[config.mk]
export PLATFORM = asap7
export DESIGN_NAME = sdram_pro_atref_flat
export DESIGN_NICKNAME = d
export VERILOG_FILES = /design/src/rtl/sdram_pro_atref_if.sv /design/src/rtl/sdram_pro_atref.sv /design/src/flat_wrapper.sv
export SDC_FILE = /design/constraint.sdc
export NUM_CORES = 1
export LEC_CHECK = 0
export ABC_AREA = 1
export BUFFER_PORTS_ARGS = -buffer_cell BUFx2_ASAP7_75t_R
export CORE_UTILIZATION = 50
export CORNER = TC
export CTS_BUF_LIST = BUFx4_ASAP7_75t_R BUFx8_ASAP7_75t_R
export CTS_CLUSTER_SIZE = 40
export DETAILED_ROUTE_END_ITERATION = 10
export PLACE_DENSITY = 0.84
export SLEW_MARGIN = 20
export SYNTH_ARGS = -nofsm -noshare
export SYNTH_HDL_FRONTEND = slang
export SYNTH_SLANG_ARGS = --single-unit
[constraint.sdc]
# times in ps, capacitances in fF
create_clock -name sys_clk -period 507 [get_ports sys_clk]
set_clock_uncertainty 20 [all_clocks]
set_input_delay 101.4 -clock sys_clk [delete_from_list [all_inputs] [get_ports sys_clk]]
set_output_delay 101.4 -clock sys_clk [all_outputs]
set_load 3 [all_outputs]
[src/rtl/sdram_pro_atref_if.sv]
// Auto-refresh engine bus: refresh handshake with the arbiter plus the
// command/address outputs. The ref_miss_cnt signal exists only when
// ATREF_MISS_CNT_EN is defined.
interface sdram_pro_atref_if;
   logic        init_end;
   logic        atref_en;
   logic        atref_req;
   logic [3:0]  atref_cmd;
   logic [1:0]  atref_bank;
   logic [11:0] atref_addr;
   logic        atref_end;
`ifdef ATREF_MISS_CNT_EN
   logic [7:0]  ref_miss_cnt;
`endif

   // Refresh engine side
   modport master (
      input  init_end,
      input  atref_en,
      output atref_req,
      output atref_cmd,
      output atref_bank,
      output atref_addr,
      output atref_end
`ifdef ATREF_MISS_CNT_EN
      , output ref_miss_cnt
`endif
   );

   // Init stage / arbiter side
   modport slave (
      output init_end,
      output atref_en,
      input  atref_req,
      input  atref_cmd,
      input  atref_bank,
      input  atref_addr,
      input  atref_end
`ifdef ATREF_MISS_CNT_EN
      , input ref_miss_cnt
`endif
   );
endinterface

[src/rtl/sdram_pro_atref.sv]
// SDRAM auto-refresh engine. After init completes it times the refresh
// interval, requests the bus, and on grant issues PRECHARGE-all followed by
// REF_NUM AUTO_REFRESH commands, then pulses atref_end.
// Optional: define ATREF_MISS_CNT_EN to add the starved-interval counter
// ref_miss_cnt.
module sdram_pro_atref #(
   parameter int CNT_REF_MAX = 749,
   parameter int TRP         = 2,
   parameter int TRC         = 7,
   parameter int REF_NUM     = 2
) (
   input  logic               sys_clk,
   input  logic               sys_rst_n,
   sdram_pro_atref_if.master  atref_bus
);

   localparam int CNT_W   = (CNT_REF_MAX > 0) ? $clog2(CNT_REF_MAX + 1) : 1;
   localparam int CYC_MAX = (TRP > TRC) ? TRP : TRC;
   localparam int CYC_W   = (CYC_MAX > 1) ? $clog2(CYC_MAX) : 1;
   localparam int REF_W   = (REF_NUM > 1) ? $clog2(REF_NUM) : 1;

   localparam logic [CNT_W-1:0] CNT_LAST = CNT_W'(CNT_REF_MAX);
   localparam logic [CYC_W-1:0] TRP_LAST = CYC_W'(TRP - 1);
   localparam logic [CYC_W-1:0] TRC_LAST = CYC_W'(TRC - 1);
   localparam logic [REF_W-1:0] REF_LAST = REF_W'(REF_NUM - 1);

   localparam logic [3:0] CMD_NOP  = 4'b0111;
   localparam logic [3:0] CMD_PCH  = 4'b0010;
   localparam logic [3:0] CMD_AREF = 4'b0001;

   typedef enum logic [1:0] {
      IDLE = 2'd0,
      PCH  = 2'd1,
      AREF = 2'd2,
      DONE = 2'd3
   } state_t;

   state_t           state_r;
   logic             init_done_r;
   logic [CNT_W-1:0] cnt_ref_r;
   logic             atref_en_d_r;
   logic [CYC_W-1:0] cyc_cnt_r;
   logic [REF_W-1:0] ref_cnt_r;
   logic             atref_req_r;
   logic [3:0]       atref_cmd_r;
   logic             atref_end_r;
   logic             expire_s;
   logic             start_s;

   // Interval expiry and grant rising edge seen while idle
   assign expire_s = (cnt_ref_r == CNT_LAST);
   assign start_s  = atref_bus.atref_en & ~atref_en_d_r & (state_r == IDLE) & init_done_r;

   assign atref_bus.atref_req  = atref_req_r;
   assign atref_bus.atref_cmd  = atref_cmd_r;
   assign atref_bus.atref_bank = 2'b11;
   assign atref_bus.atref_addr = 12'hFFF;
   assign atref_bus.atref_end  = atref_end_r;

   // Sticky init-complete flag and grant edge-detect register
   always_ff @(posedge sys_clk or negedge sys_rst_n) begin
      if (!sys_rst_n) begin
         init_done_r  <= 1'b0;
         atref_en_d_r <= 1'b0;
      end else begin
         if (atref_bus.init_end) begin
            init_done_r <= 1'b1;
         end else begin
            init_done_r <= init_done_r;
         end
         atref_en_d_r <= atref_bus.atref_en;
      end
   end

   // Refresh interval counter, free-running once init is done
   always_ff @(posedge sys_clk or negedge sys_rst_n) begin
      if (!sys_rst_n) begin
         cnt_ref_r <= '0;
      end else if (!init_done_r) begin
         cnt_ref_r <= '0;
      end else if (expire_s) begin
         cnt_ref_r <= '0;
      end else begin
         cnt_ref_r <= cnt_ref_r + CNT_W'(1);
      end
   end

   // Refresh request: set on expiry, cleared on start; expiry takes priority
   always_ff @(posedge sys_clk or negedge sys_rst_n) begin
      if (!sys_rst_n) begin
         atref_req_r <= 1'b0;
      end else if (expire_s) begin
         atref_req_r <= 1'b1;
      end else if (start_s) begin
         atref_req_r <= 1'b0;
      end else begin
         atref_req_r <= atref_req_r;
      end
   end

   // Refresh sequencer with registered command and done pulse
   always_ff @(posedge sys_clk or negedge sys_rst_n) begin
      if (!sys_rst_n) begin
         state_r     <= IDLE;
         cyc_cnt_r   <= '0;
         ref_cnt_r   <= '0;
         atref_cmd_r <= CMD_NOP;
         atref_end_r <= 1'b0;
      end else begin
         case (state_r)
            IDLE: begin
               atref_end_r <= 1'b0;
               if (start_s) begin
                  state_r     <= PCH;
                  cyc_cnt_r   <= '0;
                  atref_cmd_r <= CMD_PCH;
               end else begin
                  atref_cmd_r <= CMD_NOP;
               end
            end
            PCH: begin
               atref_end_r <= 1'b0;
               if (cyc_cnt_r == TRP_LAST) begin
                  state_r     <= AREF;
                  cyc_cnt_r   <= '0;
                  ref_cnt_r   <= '0;
                  atref_cmd_r <= CMD_AREF;
               end else begin
                  cyc_cnt_r   <= cyc_cnt_r + CYC_W'(1);
                  atref_cmd_r <= CMD_NOP;
               end
            end
            AREF: begin
               if (cyc_cnt_r == TRC_LAST) begin
                  cyc_cnt_r <= '0;
                  if (ref_cnt_r == REF_LAST) begin
                     state_r     <= DONE;
                     atref_cmd_r <= CMD_NOP;
                     atref_end_r <= 1'b1;
                  end else begin
                     ref_cnt_r   <= ref_cnt_r + REF_W'(1);
                     atref_cmd_r <= CMD_AREF;
                     atref_end_r <= 1'b0;
                  end
               end else begin
                  cyc_cnt_r   <= cyc_cnt_r + CYC_W'(1);
                  atref_cmd_r <= CMD_NOP;
                  atref_end_r <= 1'b0;
               end
            end
            DONE: begin
               state_r     <= IDLE;
               atref_cmd_r <= CMD_NOP;
               atref_end_r <= 1'b0;
            end
            default: begin
               state_r     <= IDLE;
               atref_cmd_r <= CMD_NOP;
               atref_end_r <= 1'b0;
            end
         endcase
      end
   end

`ifdef ATREF_MISS_CNT_EN
   logic [7:0] ref_miss_cnt_r;

   assign atref_bus.ref_miss_cnt = ref_miss_cnt_r;

   // Count intervals that expire while the previous request is still pending
   always_ff @(posedge sys_clk or negedge sys_rst_n) begin
      if (!sys_rst_n) begin
         ref_miss_cnt_r <= 8'h00;
      end else if (expire_s && atref_req_r && (ref_miss_cnt_r != 8'hFF)) begin
         ref_miss_cnt_r <= ref_miss_cnt_r + 8'h01;
      end else begin
         ref_miss_cnt_r <= ref_miss_cnt_r;
      end
   end
`endif

endmodule

[src/flat_wrapper.sv]
// flat-port wrapper written by rule: the top's interface ports become plain ports
module sdram_pro_atref_flat 
#(
   parameter int CNT_REF_MAX = 749,
   parameter int TRP         = 2,
   parameter int TRC         = 7,
   parameter int REF_NUM     = 2
)
  (sys_clk, sys_rst_n, atref_bus_init_end, atref_bus_atref_en, atref_bus_atref_req, atref_bus_atref_cmd, atref_bus_atref_bank, atref_bus_atref_addr, atref_bus_atref_end);
  sdram_pro_atref_if atref_bus_i ();
  input  logic sys_clk;
  input  logic sys_rst_n;
  input wire logic [$bits(atref_bus_i.init_end)-1:0] atref_bus_init_end;
  input wire logic [$bits(atref_bus_i.atref_en)-1:0] atref_bus_atref_en;
  output wire logic [$bits(atref_bus_i.atref_req)-1:0] atref_bus_atref_req;
  output wire logic [$bits(atref_bus_i.atref_cmd)-1:0] atref_bus_atref_cmd;
  output wire logic [$bits(atref_bus_i.atref_bank)-1:0] atref_bus_atref_bank;
  output wire logic [$bits(atref_bus_i.atref_addr)-1:0] atref_bus_atref_addr;
  output wire logic [$bits(atref_bus_i.atref_end)-1:0] atref_bus_atref_end;
  assign atref_bus_i.init_end = atref_bus_init_end;
  assign atref_bus_i.atref_en = atref_bus_atref_en;
  assign atref_bus_atref_req = atref_bus_i.atref_req;
  assign atref_bus_atref_cmd = atref_bus_i.atref_cmd;
  assign atref_bus_atref_bank = atref_bus_i.atref_bank;
  assign atref_bus_atref_addr = atref_bus_i.atref_addr;
  assign atref_bus_atref_end = atref_bus_i.atref_end;
  sdram_pro_atref #(.CNT_REF_MAX(CNT_REF_MAX), .TRP(TRP), .TRC(TRC), .REF_NUM(REF_NUM)) u_core (.sys_clk(sys_clk), .sys_rst_n(sys_rst_n), .atref_bus(atref_bus_i));
endmodule
==> results.md, run 1 <==
- M4 Wirelength: 28 um
- FF+latch count, synth: 23
- Die Y: 8.107 um
- Nets: 171
- Worst Hold End: u_core.atref_en_d_r
- Die X-Extent: 8.107 um
- CTS tree: done
- Peak supply drop: 2519 uV
- Num ports: 24
- Hold slack: 29.24 ps
- Total number of vias: 1054
- Hold Path Class: input pin to flip-flop
- Post-CTS Resized: 0
- Max Fclk: 3.589 GHz
- Largest net degree at the start of global routing: 24
- R2r worst-path depth: 5
- Mapped Cells: 133
- Power density over cell area: 10580 nW/um^2
- Post CTS Setup Buffer Count: 0
- Crit path DAT: 157 ps
- DRT Pass-1 Iters: 2
- Initial drt markers: 22
- H-tree Lvls: 1
- Final setup TNS: 0 ps
- Endpoint class of the critical path: primary output
- Crit-path max FO: 2
- Skew-Pair Late Insertion Delay: 52 ps
- IO buf count: 8
- RSZ-0062 raised after global routing: no
- Synthesized cell area: 18.65 sq um
- M2 WL: 92 um
- Slew headroom: 0.6717
- CP Launch Type: flip-flop
- Hold path start: atref_bus_atref_en
- CTS Buffer Depth: 2
- Antenna Diode Count: 0
- Drt wl/cell: 1.181 um
- Die Area: 65.72 sq um
- Placer Congestion: 0.4897
- Share of cells above drive strength 1: 0.1807
- Place WS: 242.7 ps
- Worst Path Required: 386 ps
- Worst r2r src: u_core.cnt_ref_r[0]
- Pleak: 12.21 nW
- Clock transition at path regs: 23 ps
- Grt ovf: 0
- Area added between synthesis and finish: 14.78%
- Status: finished, final reports clean
- Synthesized area per cell: 0.1402 sq um
- Part of the cycle the worst path needs: 0.5495
- R2R setup slack: 255 ps
- Final setup fails: 0
- Gr usage total: 0.05059
- Final Critical Period: 278.6 ps
- Final antenna-violating net count: 0
- Ys Warns: 1
- Synth cell types: 22
- Final Max Tran Viols: 0
- Total routed wirelength: 248 um
- Vias in the first global route: 1008
- Clock Sinks: 23
- Initial core utilization: 0.5191
- DP Wirelength: 207.5 um
- Worst setup margin: 228.4 ps
- Hold path depth: 1
- Sequential share of the synthesized area: 0.4676
- Max Cap Viol: 0
- Setup CP Type: flip-flop to primary output
- Tightest Pin Transition: 105.1 ps
- TritonCTS Buffers: 3
- Fin. Hold Viols: 0
- Core area: 35.93 sq um
- Drc violations: 0
- Row count: 22
- Post-CTS Hold Buffers: 0
- First-pass GRT wire length: 437 um
- Reg2reg end: u_core.cnt_ref_r[8]
- Routed vias/inst: 5.019
- CTS root buf: BUFx4
- M3 Routed Length: 120 um
## per-stage QoR
| stage | power, mW | util | std cells | instance area [sq um] |
|---|---|---|---|---|
| global route | 0.2355 | 0.5958 | 210 | 21.40 |
| finish | 0.2265 | 0.5958 | 210 | 21.40 |
| CTS | 0.2278 | 0.5958 | 210 | 21.40 |
| detailed placement | 0.1993 | 0.5844 | 206 | 21.00 |
| global placement | 0.1965 | 0.5844 | 206 | 21.00 |
| floorplan | 0.1881 | - | 169 | 20.22 |
## registers in the layout, indices dropped and copies added (netlist names)
signal / flops
u_core.ref_cnt_r: 1
u_core.atref_bus.atref_req: 1
u_core.atref_en_d_r: 1
u_core.state_r: 2
u_core.cyc_cnt_r: 3
u_core.cnt_ref_r: 10
u_core.atref_bus.atref_cmd: 3
u_core.atref_bus.atref_end: 1
u_core.init_done_r: 1
## synthesized netlist by cell type
library cell	instances	area (sq um)
DFFASRHQNx1	23	8.719
INVx1	22	0.9623
NOR2x1	18	1.575
BUFx2	15	1.094
OAI21x1	10	1.166
AND2x2	7	0.6124
NAND2x1	7	0.6124
AOI21x1	4	0.4666
NOR3x1	4	0.6415
NAND3x1	3	0.4811
OR2x2	3	0.2624
XOR2x2	3	0.4811
AND3x1	2	0.1750
AO21x1	2	0.1750
NOR2x2	2	0.2916
OAI22x1	2	0.2916
INVx2	1	0.05832
NOR3x2	1	0.2916
OA21x2	1	0.1021
OR4x1	1	0.1021
TIEHIx1	1	0.04374
TIELOx1	1	0.04374
## logic make-up after synthesis
| family | count (synthesis) | synth area share |
|---|---|---|
| compound gates | 19 | 0.1181 |
| buf+inv | 38 | 0.1134 |
| flops | 23 | 0.4676 |
| other cells | 2 | 0.004691 |
| xor+xnor | 3 | 0.02580 |
| simple gates | 48 | 0.2705 |
## routing by layer
| layer | track usage | share of wire | vias to the layer above |
|---|---|---|---|
| M7 | 0 | 0 | - |
| M6 | 0 | 0 | 0 |
| M5 | 0.01966 | 0.028 | 0 |
| M4 | 0.01873 | 0.11 | 8 |
| M3 | 0.09990 | 0.48 | 63 |
| M2 | 0.1104 | 0.37 | 565 |
| M1 | - | - | 418 |
## final cells by class
cell class	count	area, sq um
fill	199	14.52
clock buffer	4	0.4082
multi-input combinational	70	7.727
timing repair buffer	8	0.5832
sequential	23	8.719
tap	44	1.283
inverter	23	1.021
tie	38	1.662
## layout by cell type (no fill, tap or decap)
master and n:
BUFx4 4, NOR3x1 4, AND3x1 2, OAI22x1 2, NAND2x1 7, XOR2x2 3
OA21x2 1, AO21x1 2, BUFx2 8, AND2x2 7, DFFASRHQNx1 23, NOR3x2 1
NOR2x1 18, TIEHIx1 37, NOR2x2 2, AOI21x1 4, OR4x1 1, TIELOx1 1
INVx1 22, OAI21x1 10, OR2x2 3, INVx2 1, NAND3x1 3
## worst max path at each step
stage	start	to	slack (ps)	depth (start not counted)
finish	u_core.atref_bus.atref_req	atref_bus_atref_req	228	2
global route	u_core.atref_bus.atref_req	atref_bus_atref_req	225	2
CTS	u_core.atref_bus.atref_req	atref_bus_atref_req	227	2
detailed placement	atref_bus_atref_en	u_core.cyc_cnt_r[2]	243	6
global placement	atref_bus_atref_en	u_core.cyc_cnt_r[0]	247	6
floorplan	atref_bus_atref_en	u_core.cyc_cnt_r[0]	270	5
## report_power, final
part	total, mW	internal, mW	switching, mW
Combinational	0.104	0.0427	0.0614
Clock	0.0293	0.0142	0.0151
Sequential	0.0931	0.0741	0.0189
Total	0.226	0.131	0.0954
## critical path: stages, from the launching register on
cell,delay [ps]
DFFASRHQNx1,68
INVx1,13
BUFx2,24
Note: power is estimated with default switching activity, not from simulation.
==> run 2: changes to the inputs <==
PLACE_DENSITY = 0.87   (was 0.84)
clock period = 240 ps   (was 507 ps; I/O delays follow)
==> run 2 against run 1 <==
Net effect: die area is the same; sequential power increased by 110%; setup slack got worse by 220 ps; utilization increased by 5.5 points; register-to-register slack got worse by 250 ps.
==> results.md, run 2 (synthesis results as in run 1) <==
- Status: finished, final reports clean (unchanged)
- Row count: 22 (unchanged)
- CTS tree: done (unchanged)
- Part of the cycle the worst path needs: 0.9746
- Skew-Pair Late Insertion Delay: 53 ps (was 52 ps)
- Max Cap Viol: 0 (unchanged)
- CP cell instances: INVx1 > AND3x1 > NOR2x2 > NOR3x2 > OR2x2 (was INVx1 > BUFx2)
- Total routed wirelength: 288 um (was 248 um)
- WP buf/inv: 1 (was 2)
- Crit path DAT: 254 ps (was 157 ps)
- Final core utilization: 0.6510 (was 0.5958)
- Peak supply drop: 5344 uV (was 2519 uV)
- DRT Pass-1 Iters: 2 (unchanged)
- Antenna Diode Count: 0 (unchanged)
- Slew headroom: 0.6782 (was 0.6717)
- Power density over cell area: 22800 nW/um^2 (was 10580 nW/um^2)
- Dpl cell area: 21.70 sq um (was 21.00 sq um)
- Largest net degree at the start of global routing: 24 (unchanged)
- Die Y: 8.107 um (unchanged)
- R2R setup slack: 6 ps (was 255 ps)
- Final antenna-violating net count: 0 (unchanged)
- Most frequent cells in the layout: 37 x TIEHIx1, 23 x DFFASRHQNx1, 20 x INVx1, 16 x NOR2x1, 15 x BUFx3 (was 37 x TIEHIx1, 23 x DFFASRHQNx1, 22 x INVx1, 18 x NOR2x1, 10 x OAI21x1)
- Max Fclk: 4.275 GHz
- Hold Path Class: input pin to async pin (was input pin to flip-flop)
- Endpoint class of the critical path: flip-flop (was primary output)
- DP Wirelength: 218.7 um (was 207.5 um)
- Setup CP Type: flip-flop to flip-flop (was flip-flop to primary output)
- Worst r2r src: u_core.cyc_cnt_r[2] (was u_core.cnt_ref_r[0])
- Slowest stage delay, CP: 67 ps (was 68 ps)
- Drc violations: 0 (unchanged)
- Fin. Hold Viols: 0 (unchanged)
- Gr usage total: 0.05869 (was 0.05059)
- CP Launch Type: flip-flop (unchanged)
- Slowest CP cell: DFFASRHQNx1 (unchanged)
- RSZ-0062 raised after global routing: yes (was no)
- Grt ovf: 0 (unchanged)
- Clock Sinks: 23 (unchanged)
- CTS Buffer Depth: 2 (unchanged)
- Num ports: 24 (unchanged)
- Total number of vias: 1181 (was 1054)
- First-pass GRT wire length: 490 um (was 437 um)
- Final Critical Period: 233.9 ps
- Reg2reg end: u_core.state_r[1] (was u_core.cnt_ref_r[8])
- Hold slack: 1.159 ps (was 29.24 ps)
- CTS root buf: BUFx4 (unchanged)
- CP delay by family, top: simple AND/OR/NAND/NOR gates (was flip-flops)
- Clock transition at path regs: 26 ps (was 23 ps)
- Tightest Pin Transition: 103.0 ps (was 105.1 ps)
- Placer Congestion: 0.4933 (was 0.4897)
- TritonCTS Buffers: 3 (unchanged)
- Initial drt markers: 25 (was 22)
- H-tree Lvls: 1 (unchanged)
- Finished Layout Cells: 230 (was 210)
- Area added between synthesis and finish: 25.41% (was 14.78%)
- Routed vias/inst: 5.135 (was 5.019)
- Top reg by flops: u_core.cnt_ref_r (unchanged)
- Worst Path Required: 260 ps (was 386 ps)
- Drt wl/cell: 1.252 um (was 1.181 um)
- Dpl cells: 214 (was 206)
- Nets: 191 (was 171)
- R2r worst-path depth: 5 (unchanged)
- Initial core utilization: 0.5191 (unchanged)
- Final Max Tran Viols: 0 (unchanged)
- Core area: 35.93 sq um (unchanged)
- Pleak: 14.93 nW (was 12.21 nW)
- Final setup fails: 0 (unchanged)
- Commonest non-fill, non-tap cell in the layout: TIEHIx1 (unchanged)
- Max reg flops: 10 (unchanged)
- Die X-Extent: 8.107 um (unchanged)
- Vias in the first global route: 1107 (was 1008)
- Crit-path max FO: 5 (was 2)
- IO buf count: 8 (unchanged)
- Die Area: 65.72 sq um (unchanged)
- Share of cells above drive strength 1: 0.2957 (was 0.1807)
- Design area: 23.39 sq um (was 21.40 sq um)
[run 2: cell types whose count changed in the layout (fill, tap and decap cells not counted), moves of 2 or more]
cell,delta
NOR2x2,+2
INVx1,-2
BUFx3,+15
NOR2x1,-2
BUFx2,+4
INVx2,+3
[run 2: report_power, final]
group          internal (mW)  switching, mW
combinational          0.129          0.154
sequential             0.156         0.0351
clock                 0.0239         0.0348
[run 2: through the flow]
stage | setup WS, ps | total power, mW | setup TNS (ps)
floorplan | 4.939 | 0.3974 | 0
global placement | 3.534 | 0.4338 | 0
detailed placement | -0.9999 | 0.4406 | -0.9999
CTS | 0.5757 | 0.5016 | 0
global route | 0.1907 | 0.5534 | 0
finish | 6.105 | 0.5332 | 0
[run 2: routing by layer]
metal  up-vias  part of all wire  wire (um)  GRT usage
M4          13             0.087         25    0.01498
M6           0                 0          0          0
M5           0             0.045         13    0.03145
M2         647              0.35        102     0.1260
M7           -                 0          0          0
M1         457                 -          -          -
M3          64              0.51        146     0.1168
[run 2: worst reg2reg max path, stage by stage (launching register included)]
cell,delay (ps)
DFFASRHQNx1,67
INVx1,23
AND3x1,40
NOR2x2,26
NOR3x2,21
OR2x2,24
[run 2: final cells by class]
class / instances / area (sq um)
Clock buffer: 3 / 0.3062
Clock inverter: 1 / 0.05832
Fill cell: 179 / 12.54
Inverter: 23 / 1.050
Multi-Input combinational cell: 70 / 7.975
Sequential cell: 23 / 8.719
Tap cell: 44 / 1.283
Tie cell: 38 / 1.662
Timing Repair Buffer: 28 / 2.333
[run 2: how the worst max path moves through the flow]
| stage | from | to | slack [ps] | cells past startpoint |
|---|---|---|---|---|
| after floorplan | u_core.cyc_cnt_r[1] | u_core.state_r[1] | 5 | 5 |
| after global placement | u_core.state_r[0] | u_core.state_r[1] | 4 | 6 |
| after detailed placement | u_core.state_r[0] | u_core.state_r[1] | -1 | 6 |
| after CTS | u_core.cnt_ref_r[3] | u_core.cnt_ref_r[8] | 0.6 | 5 |
| after global routing | u_core.cyc_cnt_r[2] | u_core.state_r[1] | 0.2 | 5 |
| final | u_core.cyc_cnt_r[2] | u_core.state_r[1] | 6 | 5 |
[run 2: timing repair]
item,CTS,global route
hold buffers,4,0
pin swaps,0,2
hold endpoints to repair,22,0
endpoints found under the setup margin,2,4
setup buffers,2,6
gates resized for setup,0,5
==> run 3: changes to the inputs <==
SETUP_SLACK_MARGIN = 40.0   (was default)
==> run 3 against run 2 <==
Net effect: count of clock-buffer cells in the layout up 1; sequential power about the same; sequential share of layout area shrank 3.2 points; utilization grew 6.1 points; flip-flop and latch count is the same; via count grew 8.0%; first-iteration DRC count down 8.0%; cell count is 6.1% higher; hold slack better by 0.89 ps.
==> results.md, run 3 (synthesis results as in run 1) <==
- Share of cells above drive strength 1: 0.3900 (was 0.2957)
- TritonCTS Buffers: 3 (unchanged)
- R2R setup slack: 8 ps (was 6 ps)
- Drt wl/cell: 1.377 um (was 1.252 um)
- Drc violations: 0 (unchanged)
- Part of the cycle the worst path needs: 0.9676 (was 0.9746)
- Hold Path Class: input pin to async pin (unchanged)
- Nets: 205 (was 191)
- Status: finished, final reports clean (unchanged)
- CTS Buffer Depth: 2 (unchanged)
- Total routed wirelength: 336 um (was 288 um)
- Commonest non-fill, non-tap cell in the layout: TIEHIx1 (unchanged)
- Setup CP Type: flip-flop to flip-flop (unchanged)
- CTS tree: done (unchanged)
- Final Critical Period: 232.2 ps (was 233.9 ps)
- Fin. Hold Viols: 0 (unchanged)
- Placer Congestion: 0.5004 (was 0.4933)
- Tightest Pin Transition: 106.3 ps (was 103.0 ps)
- Initial core utilization: 0.5191 (unchanged)
- Vias in the first global route: 1221 (was 1107)
- Clock transition at path regs: 24 ps (was 26 ps)
- Final Max Tran Viols: 0 (unchanged)
- Pleak: 18.94 nW (was 14.93 nW)
- DP Wirelength: 230.5 um (was 218.7 um)
- Power density over cell area: 23140 nW/um^2 (was 22800 nW/um^2)
- Die X-Extent: 8.107 um (unchanged)
- CTS root buf: BUFx4 (unchanged)
- Final antenna-violating net count: 0 (unchanged)
- Core area: 35.93 sq um (unchanged)
- Die Y: 8.107 um (unchanged)
- IO buf count: 8 (unchanged)
- Area added between synthesis and finish: 37.14% (was 25.41%)
- Final setup TNS: 0 ps (unchanged)
- Max Cap Viol: 0 (unchanged)
- Row count: 22 (unchanged)
- Final setup fails: 0 (unchanged)
- Slew headroom: 0.6679 (was 0.6782)
- Crit-path max FO: 5 (unchanged)
- Total number of vias: 1275 (was 1181)
- Max reg flops: 10 (unchanged)
- Crit path DAT: 250 ps (was 254 ps)
- DRT Pass-1 Iters: 2 (unchanged)
- Hold slack: 2.051 ps (was 1.159 ps)
- Die Area: 65.72 sq um (unchanged)
- Antenna Diode Count: 0 (unchanged)
- Worst Path Required: 257 ps (was 260 ps)
- Initial drt markers: 23 (was 25)
- Largest net degree at the start of global routing: 24 (unchanged)
- Routed vias/inst: 5.225 (was 5.135)
- Max Fclk: 4.306 GHz (was 4.275 GHz)
- Num ports: 24 (unchanged)
- Peak supply drop: 6461 uV (was 5344 uV)
- CP Launch Type: flip-flop (unchanged)
- Clock Sinks: 23 (unchanged)
- Place WS: -2.347 ps (was -0.9999 ps)
- Worst setup margin: 7.770 ps (was 6.105 ps)
- RSZ-0062 raised after global routing: yes (unchanged)
- Top reg by flops: u_core.cnt_ref_r (unchanged)
- Endpoint class of the critical path: flip-flop (unchanged)
- Most frequent cells in the layout: 37 x TIEHIx1, 31 x BUFx3, 23 x DFFASRHQNx1, 17 x INVx1, 14 x NOR2x1 (was 37 x TIEHIx1, 23 x DFFASRHQNx1, 20 x INVx1, 16 x NOR2x1, 15 x BUFx3)
- Skew-Pair Late Insertion Delay: 52 ps (was 53 ps)
- Grt ovf: 0 (unchanged)
- H-tree Lvls: 1 (unchanged)
- Gr usage total: 0.06606 (was 0.05869)
- First-pass GRT wire length: 562 um (was 490 um)
run 3: cell types whose count changed in the layout (fill, tap and decap cells not counted), moves of 2 or more:
cell     previous run  this run
BUFx2              12         7
AND2x4              0         2
BUFx6f              1         4
NAND2x1             7         5
INVx1              20        17
BUFx3              15        31
NOR2x2              4         6
AND2x2              7         5
NAND2x2             0         2
NOR2x1             16        14
run 3: metrics by stage:
stage | power [mW] | std cells | area, sq um | utilization
after global routing | 0.6113 | 244 | 25.57 | 0.7119
after global placement | 0.4407 | 211 | 21.91 | 0.6100
after CTS | 0.5723 | 238 | 24.98 | 0.6952
final | 0.5919 | 244 | 25.57 | 0.7119
after floorplan | 0.4111 | 169 | 20.70 | -
after detailed placement | 0.4504 | 211 | 21.91 | 0.6100
run 3: timing repair:
action / 4_1_cts / 5_1_grt
gates resized for setup: 17 / 1
setup buffers: 19 / 6
hold endpoints to repair: 22 / 0
hold buffers: 4 / 0
pin swaps: 20 / 6
endpoints found under the setup margin: 23 / 25
run 3: path summary, 6_finish.rpt:
path | startpoint | to | cells after the start
setup / recovery | u_core.state_r[1] | u_core.cyc_cnt_r[2] | 6
hold / removal | sys_rst_n | u_core.cnt_ref_r[5] | 2
setup reg to reg | u_core.state_r[1] | u_core.cyc_cnt_r[2] | 6
hold reg to reg | u_core.ref_cnt_r | u_core.ref_cnt_r | 1
max in group asynchronous | sys_rst_n | u_core.atref_bus.atref_cmd[0] | 2
min in group sys_clk | atref_bus_atref_en | u_core.atref_en_d_r | 3
run 3: layout make-up:
cell class	instances	area (sq um)
fillers	161	10.35
flip-flops and latches	23	8.719
multi-input cells	70	8.573
repair buffers	42	3.805
tie cells	38	1.662
well taps	44	1.283
inverters	23	1.123
clock buffers	4	0.4082
run 3: critical path, stage by stage (launching register included):
cell and delay [ps]:
DFFASRHQNx1 76, NOR2x1 36, INVx2 16, NOR2x2 23, BUFx3 24, OAI21x1 11
OAI21x1 9
run 3: where the power goes:
part / switching, mW / total (mW) / internal [mW]
sequential: 0.0346 / 0.191 / 0.157
combinational: 0.183 / 0.338 / 0.155
clock: 0.0326 / 0.0627 / 0.0301
run 3: metal layers:
| layer | vias to the layer above | wire length (um) | track usage |
|---|---|---|---|
| M1 | 484 | - | - |
| M2 | 688 | 114 | 0.1396 |
| M3 | 89 | 170 | 0.1385 |
| M4 | 14 | 33 | 0.01685 |
| M5 | 0 | 16 | 0.02818 |
| M6 | 0 | 0 | 0 |
| M7 | - | 0 | 0 |
